### src/rtl/hw_backdoor_loader.sv
// hw_backdoor_loader
// Turns a framed byte stream into single-cycle backdoor write strobes
// (address / 32-bit data / 64-bit data / enable). These strobes preload
// instruction and data memory before the core leaves reset.
// Frame layout: header | 8-byte LE address | N LE data words | [checksum].
// Header 0x01 selects 32-bit words and 0x02 selects 64-bit words.
// Optional feature macro: HW_LOADER_CHKSUM_EN. When it is defined, each
// frame ends with one byte holding the 8-bit sum of all earlier frame bytes.

module hw_backdoor_loader #(
  parameter int          CNT_W    = 16,
  parameter logic [63:0] ADDR_RST = 64'h0
) (
  input  logic             clk,
  input  logic             rst_n,
  input  logic             in_valid,
  output logic             in_ready,
  input  logic [7:0]       in_data,
  input  logic             in_last,
  output logic [63:0]      hw_address,
  output logic [31:0]      hw_data,
  output logic [63:0]      hw_data64,
  output logic             hw_enable,
  output logic             busy,
  output logic             error,
  output logic [CNT_W-1:0] frame_words
);

  typedef enum logic [2:0] {
    st_idle,
    st_addr,
    st_data,
    st_emit,
    st_drain
`ifdef HW_LOADER_CHKSUM_EN
    , st_csum
`endif
  } state_t;

  state_t      state_q, state_d;
  logic        ready_q;
  logic [2:0]  cnt_q;
  logic        wide_q;
  logic        last_q;
  logic [63:0] addr_q;
  logic [63:0] word_q;

  logic        accept;
  logic        hdr_ok;
  logic        aligned;
  logic        word_done;
  logic [2:0]  last_idx;
  logic [63:0] addr_nxt;
  logic [63:0] word_nxt;
  logic [63:0] addr_step;

`ifdef HW_LOADER_CHKSUM_EN
  logic [7:0]  csum_q;
  logic [7:0]  chk_q;
`endif

  assign accept    = in_valid && in_ready;
  assign hdr_ok    = (in_data == 8'h01) || (in_data == 8'h02);
  assign last_idx  = wide_q ? 3'd7 : 3'd3;
  assign word_done = (cnt_q == last_idx);
  assign addr_nxt  = {in_data, addr_q[63:8]};
  assign aligned   = wide_q ? (addr_nxt[2:0] == 3'b000) : (addr_nxt[1:0] == 2'b00);
  assign addr_step = wide_q ? 64'd8 : 64'd4;
  assign busy      = (state_q != st_idle);

  // Hold in_ready low through reset and raise it on the first clock after reset.
  always_ff @(posedge clk or negedge rst_n) begin
    if (!rst_n) ready_q <= 1'b0;
    else        ready_q <= 1'b1;
  end

  // Accept bytes in every state except the single-cycle emit and checksum states.
  always_comb begin
    in_ready = 1'b0;
    case (state_q)
      st_idle, st_addr, st_data, st_drain: in_ready = ready_q;
      default:                             in_ready = 1'b0;
    endcase
  end

  // Merge the incoming byte into its little-endian lane of the word being built.
  always_comb begin
    word_nxt = word_q;
    word_nxt[{cnt_q, 3'b000} +: 8] = in_data;
  end

  // State register.
  always_ff @(posedge clk or negedge rst_n) begin
    if (!rst_n) state_q <= st_idle;
    else        state_q <= state_d;
  end

  // Next-state logic. Any early in_last drops the frame back to idle.
  always_comb begin
    state_d = state_q;
    case (state_q)
      st_idle: begin
        if (accept && !in_last) state_d = hdr_ok ? st_addr : st_drain;
      end
      st_addr: begin
        if (accept) begin
          if (in_last)                 state_d = st_idle;
          else if (cnt_q == 3'd7)      state_d = aligned ? st_data : st_drain;
        end
      end
      st_data: begin
        if (accept) begin
          if (word_done) begin
            state_d = st_emit;
          end else if (in_last) begin
`ifdef HW_LOADER_CHKSUM_EN
            state_d = (cnt_q == 3'd0) ? st_csum : st_idle;
`else
            state_d = st_idle;
`endif
          end
        end
      end
      st_emit:  state_d = last_q ? st_idle : st_data;
      st_drain: begin
        if (accept && in_last) state_d = st_idle;
      end
`ifdef HW_LOADER_CHKSUM_EN
      st_csum:  state_d = st_idle;
`endif
      default:  state_d = st_idle;
    endcase
  end

  // Datapath: header decode, address and word assembly, strobe generation, error flag.
  always_ff @(posedge clk or negedge rst_n) begin
    if (!rst_n) begin
      cnt_q       <= 3'd0;
      wide_q      <= 1'b0;
      last_q      <= 1'b0;
      addr_q      <= 64'h0;
      word_q      <= 64'h0;
      hw_address  <= ADDR_RST;
      hw_data     <= 32'h0;
      hw_data64   <= 64'h0;
      hw_enable   <= 1'b0;
      error       <= 1'b0;
      frame_words <= '0;
    end else begin
      hw_enable <= 1'b0;
      case (state_q)
        st_idle: begin
          if (accept) begin
            if (hdr_ok) begin
              error       <= 1'b0;
              frame_words <= '0;
              wide_q      <= (in_data == 8'h02);
              cnt_q       <= 3'd0;
            end else begin
              error <= 1'b1;
            end
          end
        end
        st_addr: begin
          if (accept) begin
            addr_q <= addr_nxt;
            cnt_q  <= cnt_q + 3'd1;
            if (in_last || ((cnt_q == 3'd7) && !aligned)) error <= 1'b1;
          end
        end
        st_data: begin
          if (accept) begin
            word_q <= word_nxt;
            if (word_done) begin
              cnt_q      <= 3'd0;
              last_q     <= in_last;
              hw_enable  <= 1'b1;
              hw_address <= addr_q;
              hw_data    <= word_nxt[31:0];
              hw_data64  <= wide_q ? word_nxt : {32'h0, word_nxt[31:0]};
`ifdef HW_LOADER_CHKSUM_EN
              if (in_last) error <= 1'b1;
`endif
            end else if (in_last) begin
              cnt_q <= 3'd0;
`ifdef HW_LOADER_CHKSUM_EN
              if (cnt_q != 3'd0) error <= 1'b1;
`else
              error <= 1'b1;
`endif
            end else begin
              cnt_q <= cnt_q + 3'd1;
            end
          end
        end
        st_emit: begin
          addr_q <= addr_q + addr_step;
          if (frame_words != {CNT_W{1'b1}}) frame_words <= frame_words + CNT_W'(1);
        end
`ifdef HW_LOADER_CHKSUM_EN
        st_csum: begin
          if (chk_q != csum_q) error <= 1'b1;
        end
`endif
        default: ;
      endcase
    end
  end

`ifdef HW_LOADER_CHKSUM_EN
  // Running 8-bit sum of frame bytes; the trailing checksum byte is captured separately.
  always_ff @(posedge clk or negedge rst_n) begin
    if (!rst_n) begin
      csum_q <= 8'h00;
      chk_q  <= 8'h00;
    end else if (accept) begin
      if (state_q == st_idle)
        csum_q <= in_data;
      else if ((state_q == st_data) && in_last && (cnt_q == 3'd0))
        chk_q <= in_data;
      else
        csum_q <= csum_q + in_data;
    end
  end
`endif

endmodule

### config.mk
export PLATFORM = ihp-sg13g2
export DESIGN_NAME = hw_backdoor_loader
export DESIGN_NICKNAME = d
export VERILOG_FILES = /design/src/rtl/hw_backdoor_loader.sv
export SDC_FILE = /design/constraint.sdc
export NUM_CORES = 1
export LEC_CHECK = 0
export BUFFER_PORTS_ARGS = -buffer_cell sg13g2_buf_2
export CAP_MARGIN = 40
export CORE_MARGIN = 25
export CORE_UTILIZATION = 50
export CTS_CLUSTER_DIAMETER = 80
export CTS_CLUSTER_SIZE = 6
export DETAILED_ROUTE_END_ITERATION = 7
export PLACE_DENSITY_LB_ADDON = 0.3
export SLEW_MARGIN = 30
export SYNTH_ARGS = -nofsm -noshare
export SYNTH_HDL_FRONTEND = slang
export SYNTH_SLANG_ARGS = --single-unit
### constraint.sdc
create_clock -name clk -period 1.9 [get_ports clk]
set_clock_uncertainty 0.2 [all_clocks]
set_input_delay 0.095 -clock clk [delete_from_list [all_inputs] [get_ports clk]]
set_output_delay 0.095 -clock clk [all_outputs]
set_load 0.05 [all_outputs]
[Yosys cells after proc, flatten, opt, wreduce, memory -nomap -nowiden]
Index checks and enable logic that the tools add are counted.
Storage, ports and cells
  flip-flop bits (word level): 315
  latch bits: 0
  bits in writable memories: 0
  bits in read-only memories: 0
  input bits: 12
  output and inout port bits: 180
  logic and storage cells: 106
  memories: 0
Operators by class
  $add $sub $neg: 4
  multipliers: 0
  div/mod/pow operators: 0
  $lt $le $gt $ge: 0
  equal/unequal tests: 21
  shift-type cells: 2
  muxes and demuxes: 42
  bitwise logic cells: 0
  reduce and logical (&&, ||, !) cells: 24
Operators with widths (count)
  $mux 64: 2
  $pmux 64 s2: 1
  $add 64x4->64: 1
  $bwmux 64: 1
  $shift 8x8->64 const A: 1
  $shiftx 8x8->64: 1
  $mux 3: 17
  $mux 16: 3
  $pmux 16 s2: 1
  $ne 2x2->1 const B: 10
  $add 16x1->16 const B: 1
  $ne 16x16->1 const B: 1
  $pmux 3 s5: 1
  $mux 1: 12
  $pmux 3 s3: 1
  $eq 8x1->1 const B: 1
  $eq 8x2->1 const B: 1
  $neg 6->8: 1
  $reduce_and 7->1: 1
  $eq 3x2->1 const B: 2
  $eq 3x3->1 const B: 2
  $logic_not 3->1: 2
  $ne 3x3->1 const B: 2
  $reduce_and 3->1: 2
  17 further kinds: 25

[Longest topological paths before layout]
Gate-level depths: netlist of the first run.
  word-level depth: 8
  gate-level depth with buffers: 10

[Worst setup path before layout of the first run]
No wires, ideal clock.
  kind: flip-flop to flip-flop
  start point: register addr_q[29]
  end point: register addr_q[47]
  library setup time: 138 ps
  arrival time: 1201 ps
  setup slack: 361 ps
  stages on the path, launching flop included: 9
  cells stage by stage: dfrbpq_1 > buf_4 > nand4_1 > nor4_2 > and4_1 > buf_8 > buf_8 > nand3_1 > a221oi_1
On the way
  cells in the longest elaborated chain, start to end: 2
Ends and longest elaborated chain
  start, declared: line 45  | logic [63:0] addr_q;
  start signal, assigned: line 166  | addr_q <= addr_nxt;
  start signal, assigned: line 197  | addr_q <= addr_q + addr_step;
  $add 64x4->64: line 197
  $pmux 64 s2: line 151  | case (state_q)
No other way between the ends.
A chain may end at the register's enable or synchronous reset.

[Worst setup path after layout of the first run]
  start point: register addr_q[23]
  end point: register addr_q[55]
Same word-level chain as after synthesis.

==> run_results.csv, run 1 <==
group,metric,value,unit
clock_tree,cts.path.max_buffers,3,
drt,metal4_length,2480,µm
worst_setup_path,r2r_cells,8,
sta,finalMaxSlewViolations,0,
sta,rsz0062_at_grt,"no",
logic_synthesis,synth_compound_area_share,10.7,%
worst_setup_path,crit_chain,"nand4_1 -> nor4_1 -> buf_2 -> and4_2 -> buf_1 -> buf_1 -> a21o_1 -> nand4_1",
global_route,grt_util_all_layers,9.39,%
die,core,50100,µm²
worst_setup_path,r2r-start,"addr_q[23]",
clock_tree,cts.clk_slew.worst_paths,20,ps
sta,final_hold_viol_count,0,
global_route,grt_pass1_vias,11900,
cells_and_area,fin_nets,1747,
sta,drv_fanout,0,
logic_synthesis,syn_inst,1421,
placed_design,io_buffer_count,191,
logic_synthesis,synth.distinct_cells,38,
drt,wl,55800,µm
cells_and_area,seq_area,13500,µm²
placed_design,hpwl,42600,µm
die,taps,0,
logic_synthesis,yosysTopAreaCell,"dfrbpq_1",
drt,drtIter0Drc,815,
cells_and_area,stdcell_count,1736,
drt,num_vias,11600,
power,clkPwrFrac,41.6,%
sta,fin_crit,1780,ps
clock_tree,cts_sinks,275,
min_path,hp-class,"reg -> reg",
power,p_comb_share,2.9,%
worst_setup_path,crit_start,"addr_q[23]",
global_route,antenna_found_initial,0,
logic_synthesis,synth_top_area_share,53.0,%
cells_and_area,area_growth,17.9,%
logic_synthesis,syn_area_per_cell,17.9,µm²
global_route,grt-ovfl-total,0,
worst_setup_path,rr_endpoint,"addr_q[55]",
placed_design,dp_cells,1663,
global_route,grt_max_degree,9,
power,p_per_area,469,nW/µm²
worst_setup_path,path_depth,8,
logic_synthesis,yosys.cell_count.top_type,"dfrbpq_1",
logic_synthesis,yosys_register_bits,275,
cells_and_area,n_fill_cell,2513,
clock_tree,cts_tree,"done",
global_route,grt_pass1_wl,84900,µm
sta,timing.fmax,562,MHz
sta,period_share,93.6,%
worst_setup_path,crit_arrival,1760,ps
worst_setup_path,critical_path.top_delay_family,"simple AND/OR/NAND/NOR gates",
logic_synthesis,synth_xor_area_share,0.171,%
worst_setup_path,cpPeakStageDelay,260,ps
power,seqPwrFrac,55.4,%
worst_setup_path,startpoint_type,"flip-flop",
cells_and_area,multi_input_area,9960,µm²
drt,vias_per_cell,6.71,
worst_setup_path,endpoint_kind,"flip-flop",
clock_tree,cts_buffers,55,
worst_setup_path,cpMaxStageDelayCell,"and4_2",
run,maxCapViolCount,0,
worst_setup_path,rrSetupSlack,120,ps
logic_synthesis,yosys_warnings,1,
worst_setup_path,endpoint,"addr_q[55]",
drt,antenna_left,0,
sta,whs,82.4,ps
logic_synthesis,synthTopCellsByArea,"dfrbpq_1, mux2_1, o21ai_1",
sta,max-slew-margin-rel,83.9,%
clock_tree,ctsHtreeMaxLevel,3,
logic_synthesis,synth_simple_gate_area_share,17.2,%
clock_tree,clk_latency,310,ps
logic_synthesis,synth_nets,1433,
die,start_util,50.7,%
power,p_int,11.9,mW
drt,drc,0,
die,ioPinCount,192,
sta,tns,0,ps
logic_synthesis,synth_flop_cell,"dfrbpq_1",
die,fp.dieArea,75900,µm²
worst_setup_path,path_buf_inv,3,
logic_synthesis,muxShareOfSynthArea,11.1,%
power,switching_share,15.5,%
power,p_switching,2.18,mW
worst_setup_path,cp_max_fo,8,
sta,worst_slew_pin_slew,404,ps
placed_design,place.gp.congestion,0.540,
worst_setup_path,worst-setup-path-type,"reg -> reg",
cells_and_area,drive_gt1_share,17.2,%
status,status,"completed",
drt,drtPass1Iterations,5,
worst_setup_path,cp.required,1890,ps
cells_and_area,n_antenna_cell,0,
logic_synthesis,synthTopCellsByCount,"dfrbpq_1, mux2_1, nand2_1",
clock_tree,clockRootBuffer,"buf_8",
logic_synthesis,netlist_area,25400,µm²
logic_synthesis,synth_comb_area_leader,"simple AND/OR/NAND/NOR gates",
sta,setup-violations-final,0,
power,leakagePower,1470,nW
die,die-height,275,µm
drt,route.metal3.wl,24000,µm
die,rows,59,
drt,wl_metal2,29200,µm
logic_synthesis,synth-seq-area-share,53.0,%
drt,detail_route.wl_per_cell,32.1,µm
power,ir_drop,8.41,mV
die,die_x,275,µm
[layout make-up]
type | count | area share, %
clock buffer | 57 | 7.97
clock inverter | 1 | 0.0182
inverter | 71 | 1.31
multi-input combinational | 896 | 33.2
sequential | 275 | 44.9
tie | 1 | 0.0242
timing repair buffer | 435 | 12.5
[cell families after synthesis]
kind of cell    after synthesis
simple gates                473
flops                       275
compound gates              265
buf+inv                     249
mux                         155
xor+xnor                      3
other cells                   1
[metal layers]
metal	vias up	track usage, %	share of wire (%)
Metal1	5772	-	-
Metal2	5501	23.9	52
Metal3	365	14.4	43
Metal4	4	0.309	4.4
Metal5	-	0	0.061
[worst min-delay path: cells and delay by family (launching register included)]
kind | cells | cell delay, ps
flops | 1 | 170
compound gates | 1 | 40
simple gates | 1 | 30
[placed cells by master, fill, tap and decap left out, types with 25 or more instances in the layout]
cell        n
nand2_1   117
o21ai_1   105
buf_2     212
dfrbpq_1  275
mux2_1    155
buf_16     48
a221oi_1   25
nand3_1    56
inv_1      70
and2_1     36
nand4_1    42
nor2_1     68
buf_1     201
a22oi_1    55
a21oi_1    60
[worst min-delay path by stage]
stage                   start        endpoint  depth (start not counted)
5_1_grt        hw_address[12]  hw_address[12]                          2
3_3_place_gp        word_q[0]       word_q[0]                          2
4_1_cts        hw_address[25]  hw_address[25]                          2
6_report       hw_address[31]  hw_address[31]                          2
3_5_place_dp   hw_address[12]  hw_address[12]                          2
2_1_floorplan           rst_n       addr_q[0]                          0
[repair_timing]
item,4_1_cts,5_1_grt
setup buffers,0,3
gates resized for setup,0,3
endpoints found under the setup margin,0,14
hold buffers,12,0
endpoints found under the hold margin,41,0
[registers in the layout, summed over array words and instances (netlist names)]
| register | flops |
|---|---|
| hw_enable | 1 |
| frame_words | 16 |
| error | 1 |
| last_q | 1 |
| hw_address | 64 |
| wide_q | 1 |
| hw_data | 31 |
| cnt_q | 3 |
| hw_data64 | 33 |
| ready_q | 1 |
| state_q | 3 |
| word_q | 56 |
| addr_q | 64 |
[power groups by stage]
| stage | Sequential [mW] | Clock, mW | Combinational, mW |
|---|---|---|---|
| final | 7.79 | 5.85 | 0.408 |
| after global routing | 7.79 | 6.09 | 0.445 |
| after CTS | 7.79 | 5.87 | 0.408 |
| after global placement | 7.84 | 0 | 0.384 |
| after floorplan | 7.87 | 0 | 0.175 |
| after detailed placement | 7.84 | 0 | 0.389 |
[through the flow]
step | setup slack [ps] | utilization, % | power (mW) | instance area (µm²)
2_1_floorplan | 361 | - | 8.04 | 25400
3_3_place_gp | 118 | 54.6 | 8.23 | 27300
3_5_place_dp | 53.0 | 54.6 | 8.23 | 27300
4_1_cts | 38.3 | 59.8 | 14.1 | 29900
5_1_grt | 14.9 | 59.8 | 14.3 | 30000
6_report | 122 | 59.8 | 14.0 | 30000
(Power assumes the default switching activity.)
==> run 2, diff against run 1 <==
- PLACE_DENSITY: not set -> 0.72
- PLACE_DENSITY_LB_ADDON: 0.3 -> not set
- SKIP_LAST_GASP: not set -> 1
==> run_results.csv, run 2 (same netlist as run 1, synthesis figures left out) <==
group,metric,value,unit
status,status,"completed",
cells_and_area,layout_common_cells,"dfrbpq_1, buf_2, buf_1",
sta,drv_fanout,0,
worst_setup_path,crit_path_frequent_cell,"buf_1",
sta,tns,0,ps
worst_setup_path,cp_max_fo,7,
worst_setup_path,worst-setup-path-type,"reg -> reg",
min_path,hp-class,"reg -> reg",
drt,drtPass1Iterations,5,
clock_tree,clk_latency,320,ps
cells_and_area,reg_top3,"addr_q (64), hw_address (64), word_q (56)",
drt,drtIter0Drc,837,
sta,setup-violations-final,0,
run,maxCapViolCount,0,
worst_setup_path,rr_endpoint,"addr_q[36]",
sta,final_hold_viol_count,0,
cells_and_area,final_common_cell,"dfrbpq_1",
worst_setup_path,crit_chain,"nand4_1 -> nor4_1 -> buf_2 -> buf_1 -> nand2_2 -> buf_1 -> nor2_1 -> a221oi_1",
cells_and_area,area_growth,18.0,%
global_route,antenna_found_initial,0,
drt,drc,0,
min_path,min_to,"hw_address[12]",
sta,period_share,91.9,%
sta,rsz0062_at_grt,"no",
worst_setup_path,cp.required,1880,ps
global_route,grt_max_degree,9,
worst_setup_path,endpoint_kind,"flip-flop",
clock_tree,cts.path.max_buffers,3,
placed_design,hpwl,42700,µm
global_route,grt_pass1_wl,85500,µm
clock_tree,cts.clk_slew.worst_paths,20,ps
cells_and_area,fin_nets,1748,
worst_setup_path,startpoint_type,"flip-flop",
min_path,worstHoldStart,"hw_address[12]",
sta,finalMaxSlewViolations,0,
worst_setup_path,path_buf_inv,3,
global_route,grt_util_all_layers,9.47,%
cells_and_area,drive_gt1_share,17.1,%
clock_tree,cts_sinks,275,
worst_setup_path,critical_path.top_delay_family,"simple AND/OR/NAND/NOR gates",
placed_design,place.gp.congestion,0.539,
cells_and_area,final_core_util,59.9,%
clock_tree,cts_buffers,56,
drt,wl,55800,µm
power,ir_drop,21.9,mV
drt,vias_per_cell,6.66,
die,start_util,50.7,%
sta,fin_crit,1750,ps
die,core,50100,µm²
global_route,grt-ovfl-total,0,
sta,max-slew-margin-rel,83.1,%
clock_tree,clockRootBuffer,"buf_8",
cells_and_area,n_antenna_cell,0,
worst_setup_path,r2r_cells,8,
die,die_x,275,µm
worst_setup_path,crit_start,"addr_q[25]",
drt,detail_route.wl_per_cell,32.1,µm
placed_design,io_buffer_count,191,
worst_setup_path,rrSetupSlack,150,ps
sta,whs,80.7,ps
sta,timing.fmax,573,MHz
power,p_per_area,469,nW/µm²
min_path,hold_path_depth,2,
sta,worst_slew_pin_slew,423,ps
die,rows,59,
clock_tree,ctsHtreeMaxLevel,3,
drt,num_vias,11600,
worst_setup_path,r2r-start,"addr_q[25]",
die,die-height,275,µm
clock_tree,cts_tree,"done",
global_route,grt_pass1_vias,11900,
drt,antenna_left,0,
die,taps,0,
worst_setup_path,cpMaxStageDelayCell,"nand4_1",
die,fp.dieArea,75900,µm²
worst_setup_path,cpPeakStageDelay,220,ps
worst_setup_path,crit_arrival,1730,ps
die,ioPinCount,192,
power,leakagePower,1470,nW
-- run 2: what timing repair did --
item | CTS | global route
endpoints found under the hold margin | 53 | 0
setup buffers | 0 | 2
hold buffers | 11 | 0
endpoints found under the setup margin | 0 | 3
resized for setup | 0 | 1
-- run 2: layer usage --
layer	share of wire [%]	track usage (%)	up-vias	routed length (µm)
Metal4	4.2	0.281	0	2320
Metal2	52	23.6	5448	28800
Metal1	-	-	5777	-
Metal5	0	0	-	0
Metal3	44	14.9	345	24700
-- run 2: report_power, final --
| part | total, mW | internal (mW) | switching, mW |
|---|---|---|---|
| logic | 0.412 | 0.127 | 0.285 |
| registers | 7.79 | 7.74 | 0.0422 |
| clock network | 5.87 | 4.00 | 1.86 |
-- run 2: worst min-delay path: cells and delay by family (launching register included) --
kind               cells  cell delay (ps)
AOI/OAI and AO/OA      1               40
DFF                    1              170
and+or+nand+nor        1               30
-- run 2: area by class of cell --
class / count / area (µm²)
Timing Repair Buffer: 435 / 3760
Clock inverter: 3 / 23.6
Inverter: 71 / 394
Multi-Input combinational cell: 896 / 9960
Sequential cell: 275 / 13500
Fill cell: 2480 / 20100
Tie cell: 1 / 7.26
Clock buffer: 57 / 2390
-- run 2: how the worst max path moves through the flow --
stage	end	slack, ps	depth (start not counted)
2_1_floorplan	addr_q[47]	360	8
4_1_cts	addr_q[33]	110	6
3_5_place_dp	addr_q[33]	110	6
5_1_grt	addr_q[61]	30	6
6_report	addr_q[36]	150	8
3_3_place_gp	addr_q[33]	140	6
-- run 2: metrics by stage --
stage | cell area, µm² | setup slack [ps] | cells | total power, mW
after floorplan | 25400 | 361 | 1421 | 8.04
final | 30000 | 154 | 1738 | 14.1
after global routing | 30000 | 31.4 | 1738 | 14.4
after CTS | 30000 | 115 | 1736 | 14.1
after detailed placement | 27400 | 114 | 1665 | 8.24
after global placement | 27400 | 141 | 1663 | 8.23
==> run 3, diff against run 2 <==
- CORE_UTILIZATION: 50 -> 55
- CTS_BUF_LIST: not set -> sg13g2_buf_8
- PLACE_DENSITY: 0.72 -> 0.79
==> run_results.csv, run 3 (same netlist as run 1, synthesis figures left out) <==
group,metric,value,unit
sta,final_hold_viol_count,0,
cells_and_area,multi_input_area,9950,µm²
cells_and_area,reg_top3,"addr_q (64), hw_address (64), word_q (56)",
global_route,grt_max_degree,9,
drt,wl,55500,µm
clock_tree,clockRootBuffer,"buf_8",
placed_design,hpwl,42800,µm
worst_setup_path,cpMaxStageDelayCell,"and4_2",
global_route,antenna_found_initial,0,
worst_setup_path,crit_chain,"nand4_1 -> nor4_2 -> and4_2 -> buf_1 -> nand2_1 -> a221oi_1",
global_route,grt_pass1_vias,11700,
clock_tree,cts.clk_slew.worst_paths,30,ps
sta,rsz0062_at_grt,"yes",
placed_design,preCtsSetupSlack,85.2,ps
worst_setup_path,critical_path.top_delay_family,"simple AND/OR/NAND/NOR gates",
clock_tree,cts_tree,"done",
cells_and_area,layout_common_cells,"dfrbpq_1, buf_2, buf_1",
clock_tree,cts_buffers,56,
power,p_switching,1.89,mW
sta,setup_slack,108,ps
placed_design,place.gp.congestion,0.553,
clock_tree,clk_latency,290,ps
cells_and_area,n_fill_cell,2173,
sta,whs,81.3,ps
drt,vias_per_cell,6.67,
die,die-height,265,µm
power,p_int,10.1,mW
sta,max-slew-margin-rel,84.2,%
power,seqPwrFrac,64.8,%
global_route,grt_util_all_layers,10.2,%
global_route,grt-ovfl-total,0,
die,fp.dieArea,70200,µm²
cells_and_area,seq_area,13500,µm²
power,leakagePower,1230,nW
die,die_x,265,µm
global_route,grt_pass1_wl,84500,µm
clock_tree,cts.path.max_buffers,3,
cells_and_area,drive_gt1_share,17.1,%
drt,detail_route.wl_per_cell,32.0,µm
sta,setup-violations-final,0,
die,rows,56,
power,p_total,12.0,mW
run,maxCapViolCount,0,
die,core,45400,µm²
drt,drtIter0Drc,707,
sta,finalMaxSlewViolations,0,
placed_design,dp_cells,1653,
sta,timing.fmax,558,MHz
worst_setup_path,path_buf_inv,1,
worst_setup_path,startpoint_type,"flip-flop",
drt,antenna_left,0,
cells_and_area,final_core_util,63.6,%
worst_setup_path,endpoint_kind,"flip-flop",
drt,drc,0,
die,taps,0,
worst_setup_path,worst-setup-path-type,"reg -> reg",
sta,drv_fanout,0,
sta,worst_slew_pin_slew,397,ps
clock_tree,cts_sinks,275,
min_path,hp-class,"reg -> reg",
worst_setup_path,cp_max_fo,8,
placed_design,io_buffer_count,191,
power,clkPwrFrac,31.8,%
die,start_util,56.0,%
status,status,"completed",
cells_and_area,final_common_cell,"dfrbpq_1",
power,p_comb_share,3.4,%
cells_and_area,stdcell_count,1732,
cells_and_area,area_growth,13.6,%
sta,fin_crit,1790,ps
drt,drtPass1Iterations,5,
worst_setup_path,crit_arrival,1740,ps
power,p_per_area,415,nW/µm²
worst_setup_path,cp.required,1850,ps
cells_and_area,n_antenna_cell,0,
power,switching_share,15.8,%
clock_tree,ctsHtreeMaxLevel,3,
power,ir_drop,8.37,mV
worst_setup_path,cpPeakStageDelay,310,ps
drt,num_vias,11600,
sta,period_share,94.3,%
die,ioPinCount,192,
cells_and_area,fin_nets,1742,
==> run 3: through the flow <==
stage                     setup TNS, ps  instance area [µm²]
final                                 0                28900
after global routing             -0.308                28900
after CTS                             0                28800
after detailed placement              0                27200
after global placement                0                27200
after floorplan                       0                25400
==> run 3: timing repair <==
action,4_1_cts,5_1_grt
endpoints found under the setup margin,0,15
hold endpoints to repair,24,0
resized for setup,0,1
setup buffers,0,7
hold buffers,12,0
==> run 3: path summary, 6_finish.rpt <==
check	start	endpoint	slack [ps]	cells past startpoint
max	addr_q[40]	addr_q[53]	110	6
min	hw_address[31]	hw_address[31]	80	2
max reg2reg	addr_q[40]	addr_q[53]	110	6
min reg2reg	hw_address[31]	hw_address[31]	80	2
max in group asynchronous	rst_n	addr_q[0]	590	5
min in group asynchronous	rst_n	word_q[19]	280	2
==> run 3: power by group through the flow <==
| stage | registers [mW] | logic (mW) | clock network, mW |
|---|---|---|---|
| floorplan | 7.87 | 0.175 | 0 |
| global placement | 7.84 | 0.385 | 0 |
| detailed placement | 7.84 | 0.394 | 0 |
| CTS | 7.77 | 0.411 | 3.83 |
| global route | 7.78 | 0.447 | 4.05 |
| finish | 7.77 | 0.411 | 3.81 |
==> run 3: worst min-delay path: cells and delay by family (launching register included) <==
kind            cells  cell delay, ps
compound gates      1              40
flops               1             180
simple gates        1              40
==> run 3: layout make-up <==
type / count / area share, %
flip-flops and latches: 275 / 46.7
multi-input cells: 896 / 34.4
repair buffers: 429 / 12.7
clock buffers: 58 / 4.74
inverters: 71 / 1.36
clock inverters: 2 / 0.0503
tie cells: 1 / 0.0251
==> run 3: routing by layer <==
| layer | global-route usage (%) | wire length (µm) | vias up |
|---|---|---|---|
| Metal5 | 0 | 57 | - |
| Metal4 | 0.0372 | 1970 | 8 |
| Metal3 | 15.7 | 23600 | 361 |
| Metal2 | 26.3 | 29800 | 5408 |
| Metal1 | - | - | 5777 |
